===== src/rtl/sevenseg_decoder_if.sv =====
// Signal bundle between a scanned seven-segment display and its decoder.
// The master drives segment/select lines; the slave returns the decoded digits.
interface sevenseg_decoder_if #(
  parameter int NUM_DIGITS = 4
);
  logic [6:0]              in_leds;
  logic [NUM_DIGITS-1:0]   in_sel;
  logic [4*NUM_DIGITS-1:0] out_digits;
  logic [NUM_DIGITS-1:0]   out_valid;
  logic [NUM_DIGITS-1:0]   out_err;
  logic                    out_update;
  logic [2:0]              out_idx;

  modport master (
    output in_leds, in_sel,
    input  out_digits, out_valid, out_err, out_update, out_idx
  );

  modport slave (
    input  in_leds, in_sel,
    output out_digits, out_valid, out_err, out_update, out_idx
  );
endinterface


===== src/rtl/sevenseg_decoder.sv =====
// Recovers hex digits from a multiplexed seven-segment display: samples segment/select lines,
// waits for a stable one-hot sample, then commits the decoded pattern to that digit position.

module sevenseg_slot (
  input  logic       in_clk,
  input  logic       in_rst,
  input  logic       wr,
  input  logic       wr_hit,
  input  logic       wr_blank,
  input  logic [3:0] wr_digit,
  output logic [3:0] digit,
  output logic       valid,
  output logic       err
);
  always_ff @(posedge in_clk) begin
    if (in_rst) begin
      digit <= 4'h0;
      valid <= 1'b0;
      err   <= 1'b0;
    end else if (wr) begin
      // blank and undecodable patterns keep the last good digit value
      if (wr_hit) digit <= wr_digit;
      valid <= wr_hit;
      err   <= !wr_hit && !wr_blank;
    end
  end
endmodule

module sevenseg_decoder #(
  parameter bit ZERO_IS_ON        = 1'b0,
  parameter bit INVERSE_NUMBERING = 1'b0,
  parameter int NUM_DIGITS        = 4,
  parameter int STABLE_CYCLES     = 4
) (
  input logic               in_clk,
  input logic               in_rst,
  sevenseg_decoder_if.slave bus
);
  typedef enum logic [1:0] {IDLE, SETTLE, COMMIT, HOLD} state_t;

  typedef struct packed {
    logic       hit;
    logic       blank;
    logic [3:0] digit;
  } dec_t;

  localparam logic [6:0] TAB_A [16] = '{
    7'h7e, 7'h30, 7'h6d, 7'h79, 7'h33, 7'h5b, 7'h5f, 7'h70,
    7'h7f, 7'h7b, 7'h77, 7'h1f, 7'h4e, 7'h3d, 7'h4f, 7'h47
  };
  localparam logic [6:0] TAB_B [16] = '{
    7'h3f, 7'h06, 7'h5b, 7'h4f, 7'h66, 7'h6d, 7'h7d, 7'h07,
    7'h7f, 7'h6f, 7'h77, 7'h7c, 7'h39, 7'h5e, 7'h79, 7'h71
  };
  localparam logic [7:0] CNT_DONE = 8'(STABLE_CYCLES - 1);

  function automatic dec_t decode(input logic [6:0] pat);
    dec_t r;
    r       = '0;
    r.blank = (pat == 7'h00);
    for (int i = 0; i < 16; i++) begin
      if (pat == (INVERSE_NUMBERING ? TAB_B[i] : TAB_A[i])) begin
        r.hit   = 1'b1;
        r.digit = 4'(i);
      end
    end
    return r;
  endfunction

  function automatic logic [2:0] sel_index(input logic [NUM_DIGITS-1:0] sel);
    logic [2:0] r;
    r = '0;
    for (int i = 0; i < NUM_DIGITS; i++)
      if (sel[i]) r = 3'(i);
    return r;
  endfunction

  logic [6:0]                 samp_leds, prev_leds;
  logic [NUM_DIGITS-1:0]      samp_sel, prev_sel;
  logic [7:0]                 cnt;
  state_t                     state, nxt;
  logic                       changed, one_hot, update;
  dec_t                       cdec;
  logic [NUM_DIGITS-1:0][3:0] digits;
  logic [NUM_DIGITS-1:0]      valid, err;

  assign changed = {samp_leds, samp_sel} != {prev_leds, prev_sel};
  assign one_hot = $onehot(samp_sel);

  // Sample pipeline and stability counter; prev_* lags samp_* by one cycle.
  always_ff @(posedge in_clk) begin
    if (in_rst) begin
      samp_leds <= '0;
      samp_sel  <= '0;
      prev_leds <= '0;
      prev_sel  <= '0;
      cnt       <= '0;
    end else begin
      samp_leds <= ZERO_IS_ON ? ~bus.in_leds : bus.in_leds;
      samp_sel  <= bus.in_sel;
      prev_leds <= samp_leds;
      prev_sel  <= samp_sel;
      if (changed)             cnt <= '0;
      else if (cnt != 8'hff)   cnt <= cnt + 8'd1;
    end
  end

  always_ff @(posedge in_clk) begin
    if (in_rst) state <= IDLE;
    else        state <= nxt;
  end

  always_comb begin
    nxt = state;
    case (state)
      IDLE:   if (one_hot) nxt = SETTLE;
      SETTLE: begin
        if (!one_hot)             nxt = IDLE;
        else if (changed)         nxt = SETTLE;
        else if (cnt >= CNT_DONE) nxt = COMMIT;
      end
      // A sample arriving during the commit cycle would be invisible from HOLD
      // (prev catches up with it), so it is picked up here instead.
      COMMIT: begin
        if (changed) nxt = one_hot ? SETTLE : IDLE;
        else         nxt = HOLD;
      end
      HOLD:   if (changed) nxt = one_hot ? SETTLE : IDLE;
      default: nxt = IDLE;
    endcase
  end

  // In COMMIT, prev_* still holds the sample that was proven stable.
  assign cdec           = decode(prev_leds);
  assign update         = (state == COMMIT) && !in_rst;
  assign bus.out_update = update;
  assign bus.out_idx    = update ? sel_index(prev_sel) : 3'd0;

  for (genvar g = 0; g < NUM_DIGITS; g++) begin : g_slot
    sevenseg_slot u_slot (
      .in_clk   (in_clk),
      .in_rst   (in_rst),
      .wr       (update && prev_sel[g]),
      .wr_hit   (cdec.hit),
      .wr_blank (cdec.blank),
      .wr_digit (cdec.digit),
      .digit    (digits[g]),
      .valid    (valid[g]),
      .err      (err[g])
    );
  end

  assign bus.out_digits = digits;
  assign bus.out_valid  = valid;
  assign bus.out_err    = err;
endmodule


===== src/flat_wrapper.sv =====
// flat-port wrapper written by rule: the top's interface ports become plain ports
module sevenseg_decoder_flat 
#(
  parameter bit ZERO_IS_ON        = 1'b0,
  parameter bit INVERSE_NUMBERING = 1'b0,
  parameter int NUM_DIGITS        = 4,
  parameter int STABLE_CYCLES     = 4
)
  (in_clk, in_rst, bus_in_leds, bus_in_sel, bus_out_digits, bus_out_valid, bus_out_err, bus_out_update, bus_out_idx);
  sevenseg_decoder_if #(.NUM_DIGITS(NUM_DIGITS)) bus_i ();
  input logic in_clk;
  input logic in_rst;
  input wire logic [$bits(bus_i.in_leds)-1:0] bus_in_leds;
  input wire logic [$bits(bus_i.in_sel)-1:0] bus_in_sel;
  output wire logic [$bits(bus_i.out_digits)-1:0] bus_out_digits;
  output wire logic [$bits(bus_i.out_valid)-1:0] bus_out_valid;
  output wire logic [$bits(bus_i.out_err)-1:0] bus_out_err;
  output wire logic [$bits(bus_i.out_update)-1:0] bus_out_update;
  output wire logic [$bits(bus_i.out_idx)-1:0] bus_out_idx;
  assign bus_i.in_leds = bus_in_leds;
  assign bus_i.in_sel = bus_in_sel;
  assign bus_out_digits = bus_i.out_digits;
  assign bus_out_valid = bus_i.out_valid;
  assign bus_out_err = bus_i.out_err;
  assign bus_out_update = bus_i.out_update;
  assign bus_out_idx = bus_i.out_idx;
  sevenseg_decoder #(.ZERO_IS_ON(ZERO_IS_ON), .INVERSE_NUMBERING(INVERSE_NUMBERING), .NUM_DIGITS(NUM_DIGITS), .STABLE_CYCLES(STABLE_CYCLES)) u_core (.in_clk(in_clk), .in_rst(in_rst), .bus(bus_i));
endmodule

===== config.mk =====
export PLATFORM = ihp-sg13g2
export DESIGN_NAME = sevenseg_decoder_flat
export DESIGN_NICKNAME = d
export VERILOG_FILES = /design/src/rtl/sevenseg_decoder_if.sv /design/src/rtl/sevenseg_decoder.sv /design/src/flat_wrapper.sv
export SDC_FILE = /design/constraint.sdc
export NUM_CORES = 1
export LEC_CHECK = 0
export BUFFER_PORTS_ARGS = -buffer_cell sg13g2_buf_2
export CAP_MARGIN = 0
export CORE_ASPECT_RATIO = 0.7
export CORE_UTILIZATION = 55
export DETAILED_ROUTE_END_ITERATION = 8
export GPL_ROUTABILITY_DRIVEN = 1
export HOLD_SLACK_MARGIN = 0.05
export MAX_ROUTING_LAYER = Metal4
export PLACE_DENSITY_LB_ADDON = 0.3
export SKIP_CTS_REPAIR_TIMING = 1
export SLEW_MARGIN = 40
export SYNTH_ARGS = -nofsm -noshare
export SYNTH_HDL_FRONTEND = slang
export SYNTH_HIERARCHICAL = 1
export SYNTH_SLANG_ARGS = --single-unit

===== constraint.sdc =====
create_clock -name in_clk -period 4.4 [get_ports in_clk]
set_clock_uncertainty 0.1 [all_clocks]
set_input_delay 0.66 -clock in_clk [delete_from_list [all_inputs] [get_ports in_clk]]
set_output_delay 0.66 -clock in_clk [all_outputs]
set_load 0.1 [all_outputs]

# Word level (Yosys, flattened, before mapping)
# Index checks and enable logic that the tools add are counted.
[word_totals] ff_bits=56 word_cells=108 out_inout_bits=28
[classes] order_cmp=1 n_addsub=4 mux=43 reduce_logical=17 n_eq_ne=25
[op_table] op="== test 7 bit (second input constant)" n=12
[op_table] op="two-way mux 4 bit" n=8
[op_table] op="two-way mux 2 bit" n=11
[op_table] op="== test 7 x 6 -> 1 bit (second input constant)" n=3
[op_table] op="two-way mux 1 bit" n=19
[op_table] op="two-way mux 3 bit" n=4
[op_table] op="inequality test 11 bit" n=1
[op_table] op="adder 8 x 1 -> 8 bit (second input constant)" n=1
[op_table] op="greater-or-equal comparator 8 x 2 -> 1 bit (second input constant)" n=1
[op_table] op="inequality test 8 bit (second input constant)" n=1
[op_table] op="one-hot mux 2 bit (4 select lines)" n=1
[op_table] op="AND reduction 2 bit" n=4
[op_table] op="== test 7 x 5 -> 1 bit (second input constant)" n=1
[op_table] op="zero test 7 bit" n=1
[op_table] op="logical AND 1 bit" n=6
[op_table] op="adder 1 x 1 -> 2 bit" n=2
[op_table] op="== test 2 bit (second input constant)" n=2
[op_table] op="inequality test 2 x 1 -> 1 bit (second input constant)" n=2
[op_table] op="inequality test 4 x 3 -> 1 bit (second input constant)" n=1
[op_table] op="adder 3 bit" n=1
[op_table] op="== test 3 x 1 -> 1 bit (second input constant)" n=1
[op_table] op="zero test 1 bit" n=3
[op_table] op="AND reduction 3 bit" n=1
[op_table] op="== test 2 x 1 -> 1 bit (second input constant)" n=1
[op_table] op="other kinds (2)" n=2

# Logic depth before layout (Yosys ltp)
# Gate-level depths: netlist (run 1).
[depth] depth_word=19 depth_mapped=10 ltp_nobuf=8

# By module
# Netlist (run 1), hierarchy kept.
[by_module_without_submodules] mod="sevenseg_decoder" instances=1 cells_per_inst=192 seq_area_each_um2=1567.6 area_per_inst_um2=3198.7
[by_module_without_submodules] mod="sevenseg_slot" instances=4 cells_per_inst=26 seq_area_each_um2=293.9 area_per_inst_um2=464.5

# Worst setup path before layout (run 1)
# No wires, ideal clock.
[synth_timing] path_type="input-to-output" startpoint="in in_rst" endpoint="out bus_out_idx[0]" setup_slack_ns=1.065 stages=4 path_buffers=1 t_arrival_ns=2.575 cell_sequence="buf_1 > nor3_1 > and2_1 > a21o_1"
[synth_between] elab_chain_len=3
[synth_lines] element="from (decl)" line_no="flat_wrapper.sv:12" text="input logic in_rst;"
[synth_lines] element="zero test 1 bit" line_no="sevenseg_decoder.sv:135" text="assign update = (state == COMMIT) && !in_rst;"
[synth_lines] element="logical AND 1 bit" line_no="sevenseg_decoder.sv:135"
[synth_lines] element="named net bus_out_update" line_no="flat_wrapper.sv:18" text="output wire logic [$bits(bus_i.out_update)-1:0] bus_out_update;"
[synth_lines] element="two-way mux 2 bit" line_no="sevenseg_decoder.sv:137" text="assign bus.out_idx = update ? sel_index(prev_sel) : 3'd0;"
[synth_lines] element="to (decl)" line_no="flat_wrapper.sv:19" text="output wire logic [$bits(bus_i.out_idx)-1:0] bus_out_idx;"
# The timed path passes the listed nets, and every way through them passes these cells.

# Worst setup path in the final report (run 1)
[layout_timing] startpoint="in in_rst" endpoint="out bus_out_idx[0]"
[layout_between] elab_chain_len=3
[layout_lines] element="zero test 1 bit" line_no="sevenseg_decoder.sv:135"
[layout_lines] element="logical AND 1 bit" line_no="sevenseg_decoder.sv:135"
[layout_lines] element="two-way mux 2 bit" line_no="sevenseg_decoder.sv:137"
# No other way between the ends.

==> reports/metrics.yaml, run 1 <==
grt_pass1_vias: 2232
max_freq_mhz: 446.8
ys_seq_area_share_pct: 54.25
start_util_pct: 58.55
cts_tree: "built"
insertion_delay_ns: 0.24
antenna_found_initial: 0
min_period_over_period_pct: 50.87
drtPass1Iterations: 4
worstPathCellList: "buf_2, nor3_1, and2_1, a21o_1, buf_2"
die_x_um: 149.6
drive_gt1_share_pct: 13.61
wl_metal2_um: 4269
arrival_ns: 1.48
routed_wirelength_um: 8217
taps: 0
syn_avg_cell_area_um2: 17.08
dr_wl_metal3_um: 3694
n_fill_cell: 446
via_per_inst: 5.416
syn_to_final_growth_pct: 16.43
end_kind: "output pin"
hold_violations: 0
cts_root_buffer: "buf_4"
max_stage_delay_ns: 0.24
start_kind: "input port"
dieHeight_um: 115.2
synthCells: 296
route.metal4.wl_um: 253
gp_congestion: 0.5920
tns_ns: 0
p_switching_uw: 132.9
worst_path_max_delay_cell: "nor3_1"
route.detailed.drc: 0
stdcell_count: 404
num_rows: 20
crit_required_ns: 3.64
reg2reg_slack_ns: 2.26
rsz0062_at_grt: "false"
antenna_left: 0
dr_total_vias: 2188
power_density_nw_per_um2: 156.6
synthFlopType: "dfrbpq_1"
final_util_pct: 68.17
clkSlewWorstSetupHoldPaths_ns: 0.05
maxCapViolations: 0
drtIter0Drc: 103
cts_made_buffers: 9
grt_pass1_wl_um: 13520
critPathKind: "input port to output pin"
grt_start_max_net_pins: 9
seq_power_share_pct: 76.1
worstPathMaxFanout: 8
period_minus_slack_ns: 2.238
core_um2: 8637
dp_cells: 395
swShare_pct: 14.41
p_comb_share_pct: 4.6
cts.sinks: 56
leakagePower_uw: 0.1920
layout_common_cells: "dfrbpq_1 (56), tiehi (56), buf_2 (39)"
final_max_slew_viol_count: 0
overflow: 0
cts_buffer_depth: 2
ys_ff_latch: 56
power_uw: 922.2
avgRoutedWirePerCell_um: 20.34
ir_worst_vdd_mv: 1.143
yosys_warnings: 8
hp-class: "flip-flop to flip-flop"
place.port_buffers: 39
syn_area_um2: 5057
drv_fanout: 0
run_status: "finished clean"
crit_path_frequent_cell: "buf_2"
dieArea_um2: 17240
setup_viol: 0
cts-htree-levels: 3
hpwl_um: 6618
ys_types: 34
slew_headroom_pct: 88.40
io_pins: 41
p_int_uw: 789.1
worst_slew_pin_slew_ns: 0.2909
multi_input_area_um2: 2039
antenna_cells: 0
seqCellArea_um2: 2743
nets: 419
pwr-share-clk_pct: 19.3
grtUsageTotal_pct: 9.349
## path summary, 6_finish.rpt
kind / startpoint / depth (start not counted) / end
worst max-delay path: in_rst / 5 / bus_out_idx[0]
worst min-delay path: u_core/samp_leds[6]$_SDFF_PP0_ / 1 / u_core/prev_leds[6]$_SDFF_PP0_
worst max register to register: u_core/prev_leds[1]$_SDFF_PP0_ / 12 / u_core/g_slot[1].u_slot/digit[0]$_SDFFE_PP0P_
worst min register to register: u_core/samp_leds[6]$_SDFF_PP0_ / 1 / u_core/prev_leds[6]$_SDFF_PP0_
## stage by stage
step	setup slack (ns)	hold slack, ns	cell area [um2]
final	2.162	0.1817	5888
after global routing	2.006	0.1870	5888
after CTS	2.159	0.1802	5888
after detailed placement	2.163	0.1714	5757
after global placement	2.200	0.1696	5757
after floorplan	1.065	0.1651	5427
## cell type report
class	count	area share, %
Clock buffer	9	2.219
Inverter	10	0.9245
Multi-Input combinational cell	212	34.64
Sequential cell	56	46.59
Tie cell	57	7.026
Timing Repair Buffer	60	8.598
## layer usage
metal	global-route usage [%]	part of all wire [%]
Metal2	16.50	52
Metal3	11.12	45
Metal4	0	3.1
Metal5	-	0
## power by group through the flow
stage                     clock network, uW  registers, uW  logic [uW]
final                                   178            702        42.7
after floorplan                           0            709        34.1
after global placement                    0            711        40.6
after detailed placement                  0            711        41.6
after global routing                    201            702        48.1
after CTS                               183            702        41.7
## synth_stat cells (5+ instances only)
| cell | n | share of area, % |
|---|---|---|
| xnor2_1 | 12 | 3.4 |
| nand2_1 | 26 | 3.7 |
| nand2b_1 | 7 | 1.3 |
| tiehi | 5 | 0.72 |
| and2_1 | 7 | 1.3 |
| dfrbpq_1 | 56 | 54 |
| o21ai_1 | 7 | 1.3 |
| nor4_1 | 7 | 1.5 |
| nor2b_1 | 33 | 5.9 |
| a21oi_1 | 34 | 6.1 |
| nand3_1 | 23 | 4.1 |
| nor2_1 | 20 | 2.9 |
| buf_1 | 5 | 0.72 |
| inv_1 | 10 | 1.1 |
| nor3_1 | 8 | 1.4 |
## registers in the layout, indices dropped and copies added (netlist names)
| signal | cells |
|---|---|
| u_core/cnt | 8 |
| u_core/g_slot.u_slot/digit | 16 |
| u_core/g_slot.u_slot/err | 4 |
| u_core/g_slot.u_slot/valid | 4 |
| u_core/prev_leds | 7 |
| u_core/prev_sel | 4 |
| u_core/samp_leds | 7 |
| u_core/samp_sel | 4 |
| u_core/state | 2 |
## worst max-delay path: cells and delay by family
family / cells / cell delay [ns]
AND/OR/NAND/NOR: 2 / 0.40
AO/OA/AOI/OAI: 1 / 0.11
buffers and inverters: 2 / 0.30
## cell families after synthesis
group                     Yosys count  share of synthesized area, %
and+or+nand+nor                   148                         26.34
DFF                                56                         54.25
buffers and inverters              22                         4.557
muxes                               3                         1.076
other                               6                        0.8611
AOI/OAI and AO/OA                  46                         8.611
xor gates and xnor gates           15                         4.306
Note: power is estimated with default switching activity, not from simulation.
==> run 2, diff against run 1 <==
==> constraint.sdc (replaced) <==
create_clock -name in_clk -period 2.1 [get_ports in_clk]
set_clock_uncertainty 0.1 [all_clocks]
set_input_delay 0.315 -clock in_clk [delete_from_list [all_inputs] [get_ports in_clk]]
set_output_delay 0.315 -clock in_clk [all_outputs]
set_load 0.1 [all_outputs]
==> reports/metrics.yaml, run 2 (synthesized netlist as in run 1, its figures left out) <==
worstPathCellList: "buf_1, nand3_1, nor4_1, or4_1, buf_2, buf_1, nand3_1, a21oi_1"
min_period_over_period_pct: 89.87
avgRoutedWirePerCell_um: 19.80
largest_reg_flops: 16
drv_fanout: 0
routed_wirelength_um: 8018
leakagePower_uw: 0.1927
r2r_cells: 8
holdPathStages: 2
ir_worst_vdd_mv: 11.66
nets: 420
end_kind: "flip-flop"
insertion_delay_ns: 0.23
dieArea_um2: 17240
worstPathMaxFanout: 8
max_freq_mhz: 529.9
core_um2: 8637
hp-class: "input port to flip-flop"
syn_to_final_growth_pct: 16.76
n_fill_cell: 433
num_rows: 20
stdcell_count: 405
cts_root_buffer: "buf_4"
timing.rr.end: "u_core/g_slot[1].u_slot/digit[0]$_SDFFE_PP0P_"
taps: 0
antenna_cells: 0
place.port_buffers: 39
via_per_inst: 5.407
slew_headroom_pct: 89.09
min_from: "bus_in_sel[3]"
maxCapViolations: 0
worst_path_max_delay_cell: "dfrbpq_1"
route.metal4.wl_um: 206
start_util_pct: 58.55
io_pins: 41
antenna_left: 0
clkSlewWorstSetupHoldPaths_ns: 0.05
max_stage_delay_ns: 0.27
rsz0062_at_grt: "false"
period_minus_slack_ns: 1.887
tns_ns: 0
setup_viol: 0
setup.worst_path.end: "u_core/g_slot[1].u_slot/digit[0]$_SDFFE_PP0P_"
multi_input_area_um2: 2047
reg_top3: "u_core/g_slot.u_slot/digit: 16 flops, u_core/cnt: 8 flops"
arrival_ns: 1.89
cts.sinks: 56
hold_violations: 0
final_max_slew_viol_count: 0
overflow: 0
crit_buf_inv: 3
grt_pass1_wl_um: 13230
hpwl_um: 6509
wl_metal2_um: 4160
layout_common_cells: "dfrbpq_1 (56), tiehi (56), buf_2 (40)"
grt_pass1_vias: 2258
drtIter0Drc: 78
cts_made_buffers: 9
placed_cell_area_um2: 5773
gp_congestion: 0.5923
run_status: "finished clean"
reg2reg_slack_ns: 0.21
crit_cells: 8
drtPass1Iterations: 4
r2r-start: "u_core/prev_leds[6]$_SDFF_PP0_"
cts-htree-levels: 3
dr_wl_metal3_um: 3651
route.detailed.drc: 0
die_x_um: 149.6
critPathKind: "flip-flop to flip-flop"
seqCellArea_um2: 2743
antenna_found_initial: 0
grt_start_max_net_pins: 9
drive_gt1_share_pct: 14.07
crit_required_ns: 2.10
dr_total_vias: 2190
critPathTopFamily: "simple AND/OR/NAND/NOR gates"
startpoint: "u_core/prev_leds[6]$_SDFF_PP0_"
final_area_um2: 5904
dieHeight_um: 115.2
start_kind: "flip-flop"
grtUsageTotal_pct: 9.064
cts_tree: "built"
power_density_nw_per_um2: 326.4
dp_cells: 396
regMostFlops: "u_core/g_slot.u_slot/digit"
cts_buffer_depth: 2
worst_slew_pin_slew_ns: 0.2735
## run 2: cell count changes in the layout (fill, tap and decap cells not counted), sizes merged
cell,change
buf,+1
## run 2: final cells by class
cell class | instances | area share [%]
tie | 57 | 7.007
sequential | 56 | 46.47
inverter | 10 | 0.9219
multi-input combinational | 212 | 34.67
timing repair buffer | 61 | 8.728
clock buffer | 9 | 2.213
## run 2: worst min path at each step
stage | slack (ns) | end
floorplan | 0.17 | u_core/prev_leds[0]$_SDFF_PP0_
finish | 0.13 | u_core/samp_sel[3]$_SDFF_PP0_
global placement | 0.18 | u_core/prev_leds[4]$_SDFF_PP0_
CTS | 0.12 | u_core/samp_leds[3]$_SDFF_PP0_
detailed placement | 0.18 | u_core/prev_leds[3]$_SDFF_PP0_
global route | 0.1 | u_core/samp_sel[2]$_SDFF_PP0_
## run 2: per-stage QoR
step	setup slack (ns)	hold WS (ns)	util, %	power [uW]
2_1_floorplan	0.001705	0.1651	-	1558
3_3_place_gp	0.4234	0.1783	66.85	1576
3_5_place_dp	0.2753	0.1821	66.85	1578
4_1_cts	0.2447	0.1213	68.36	1939
6_report	0.2128	0.1307	68.36	1927
5_1_grt	0.07531	0.09657	68.36	1992
## run 2: power by group
group	switching, uW	total, uW	internal (uW)
logic	50.7	88.4	37.6
registers	13.2	1470	1460
clock network	209	367	158
## run 2: routing by layer
| metal | global-route usage [%] | part of all wire (%) |
|---|---|---|
| Metal2 | 15.49 | 52 |
| Metal3 | 11.18 | 46 |
| Metal4 | 0 | 2.6 |
| Metal5 | - | 0 |
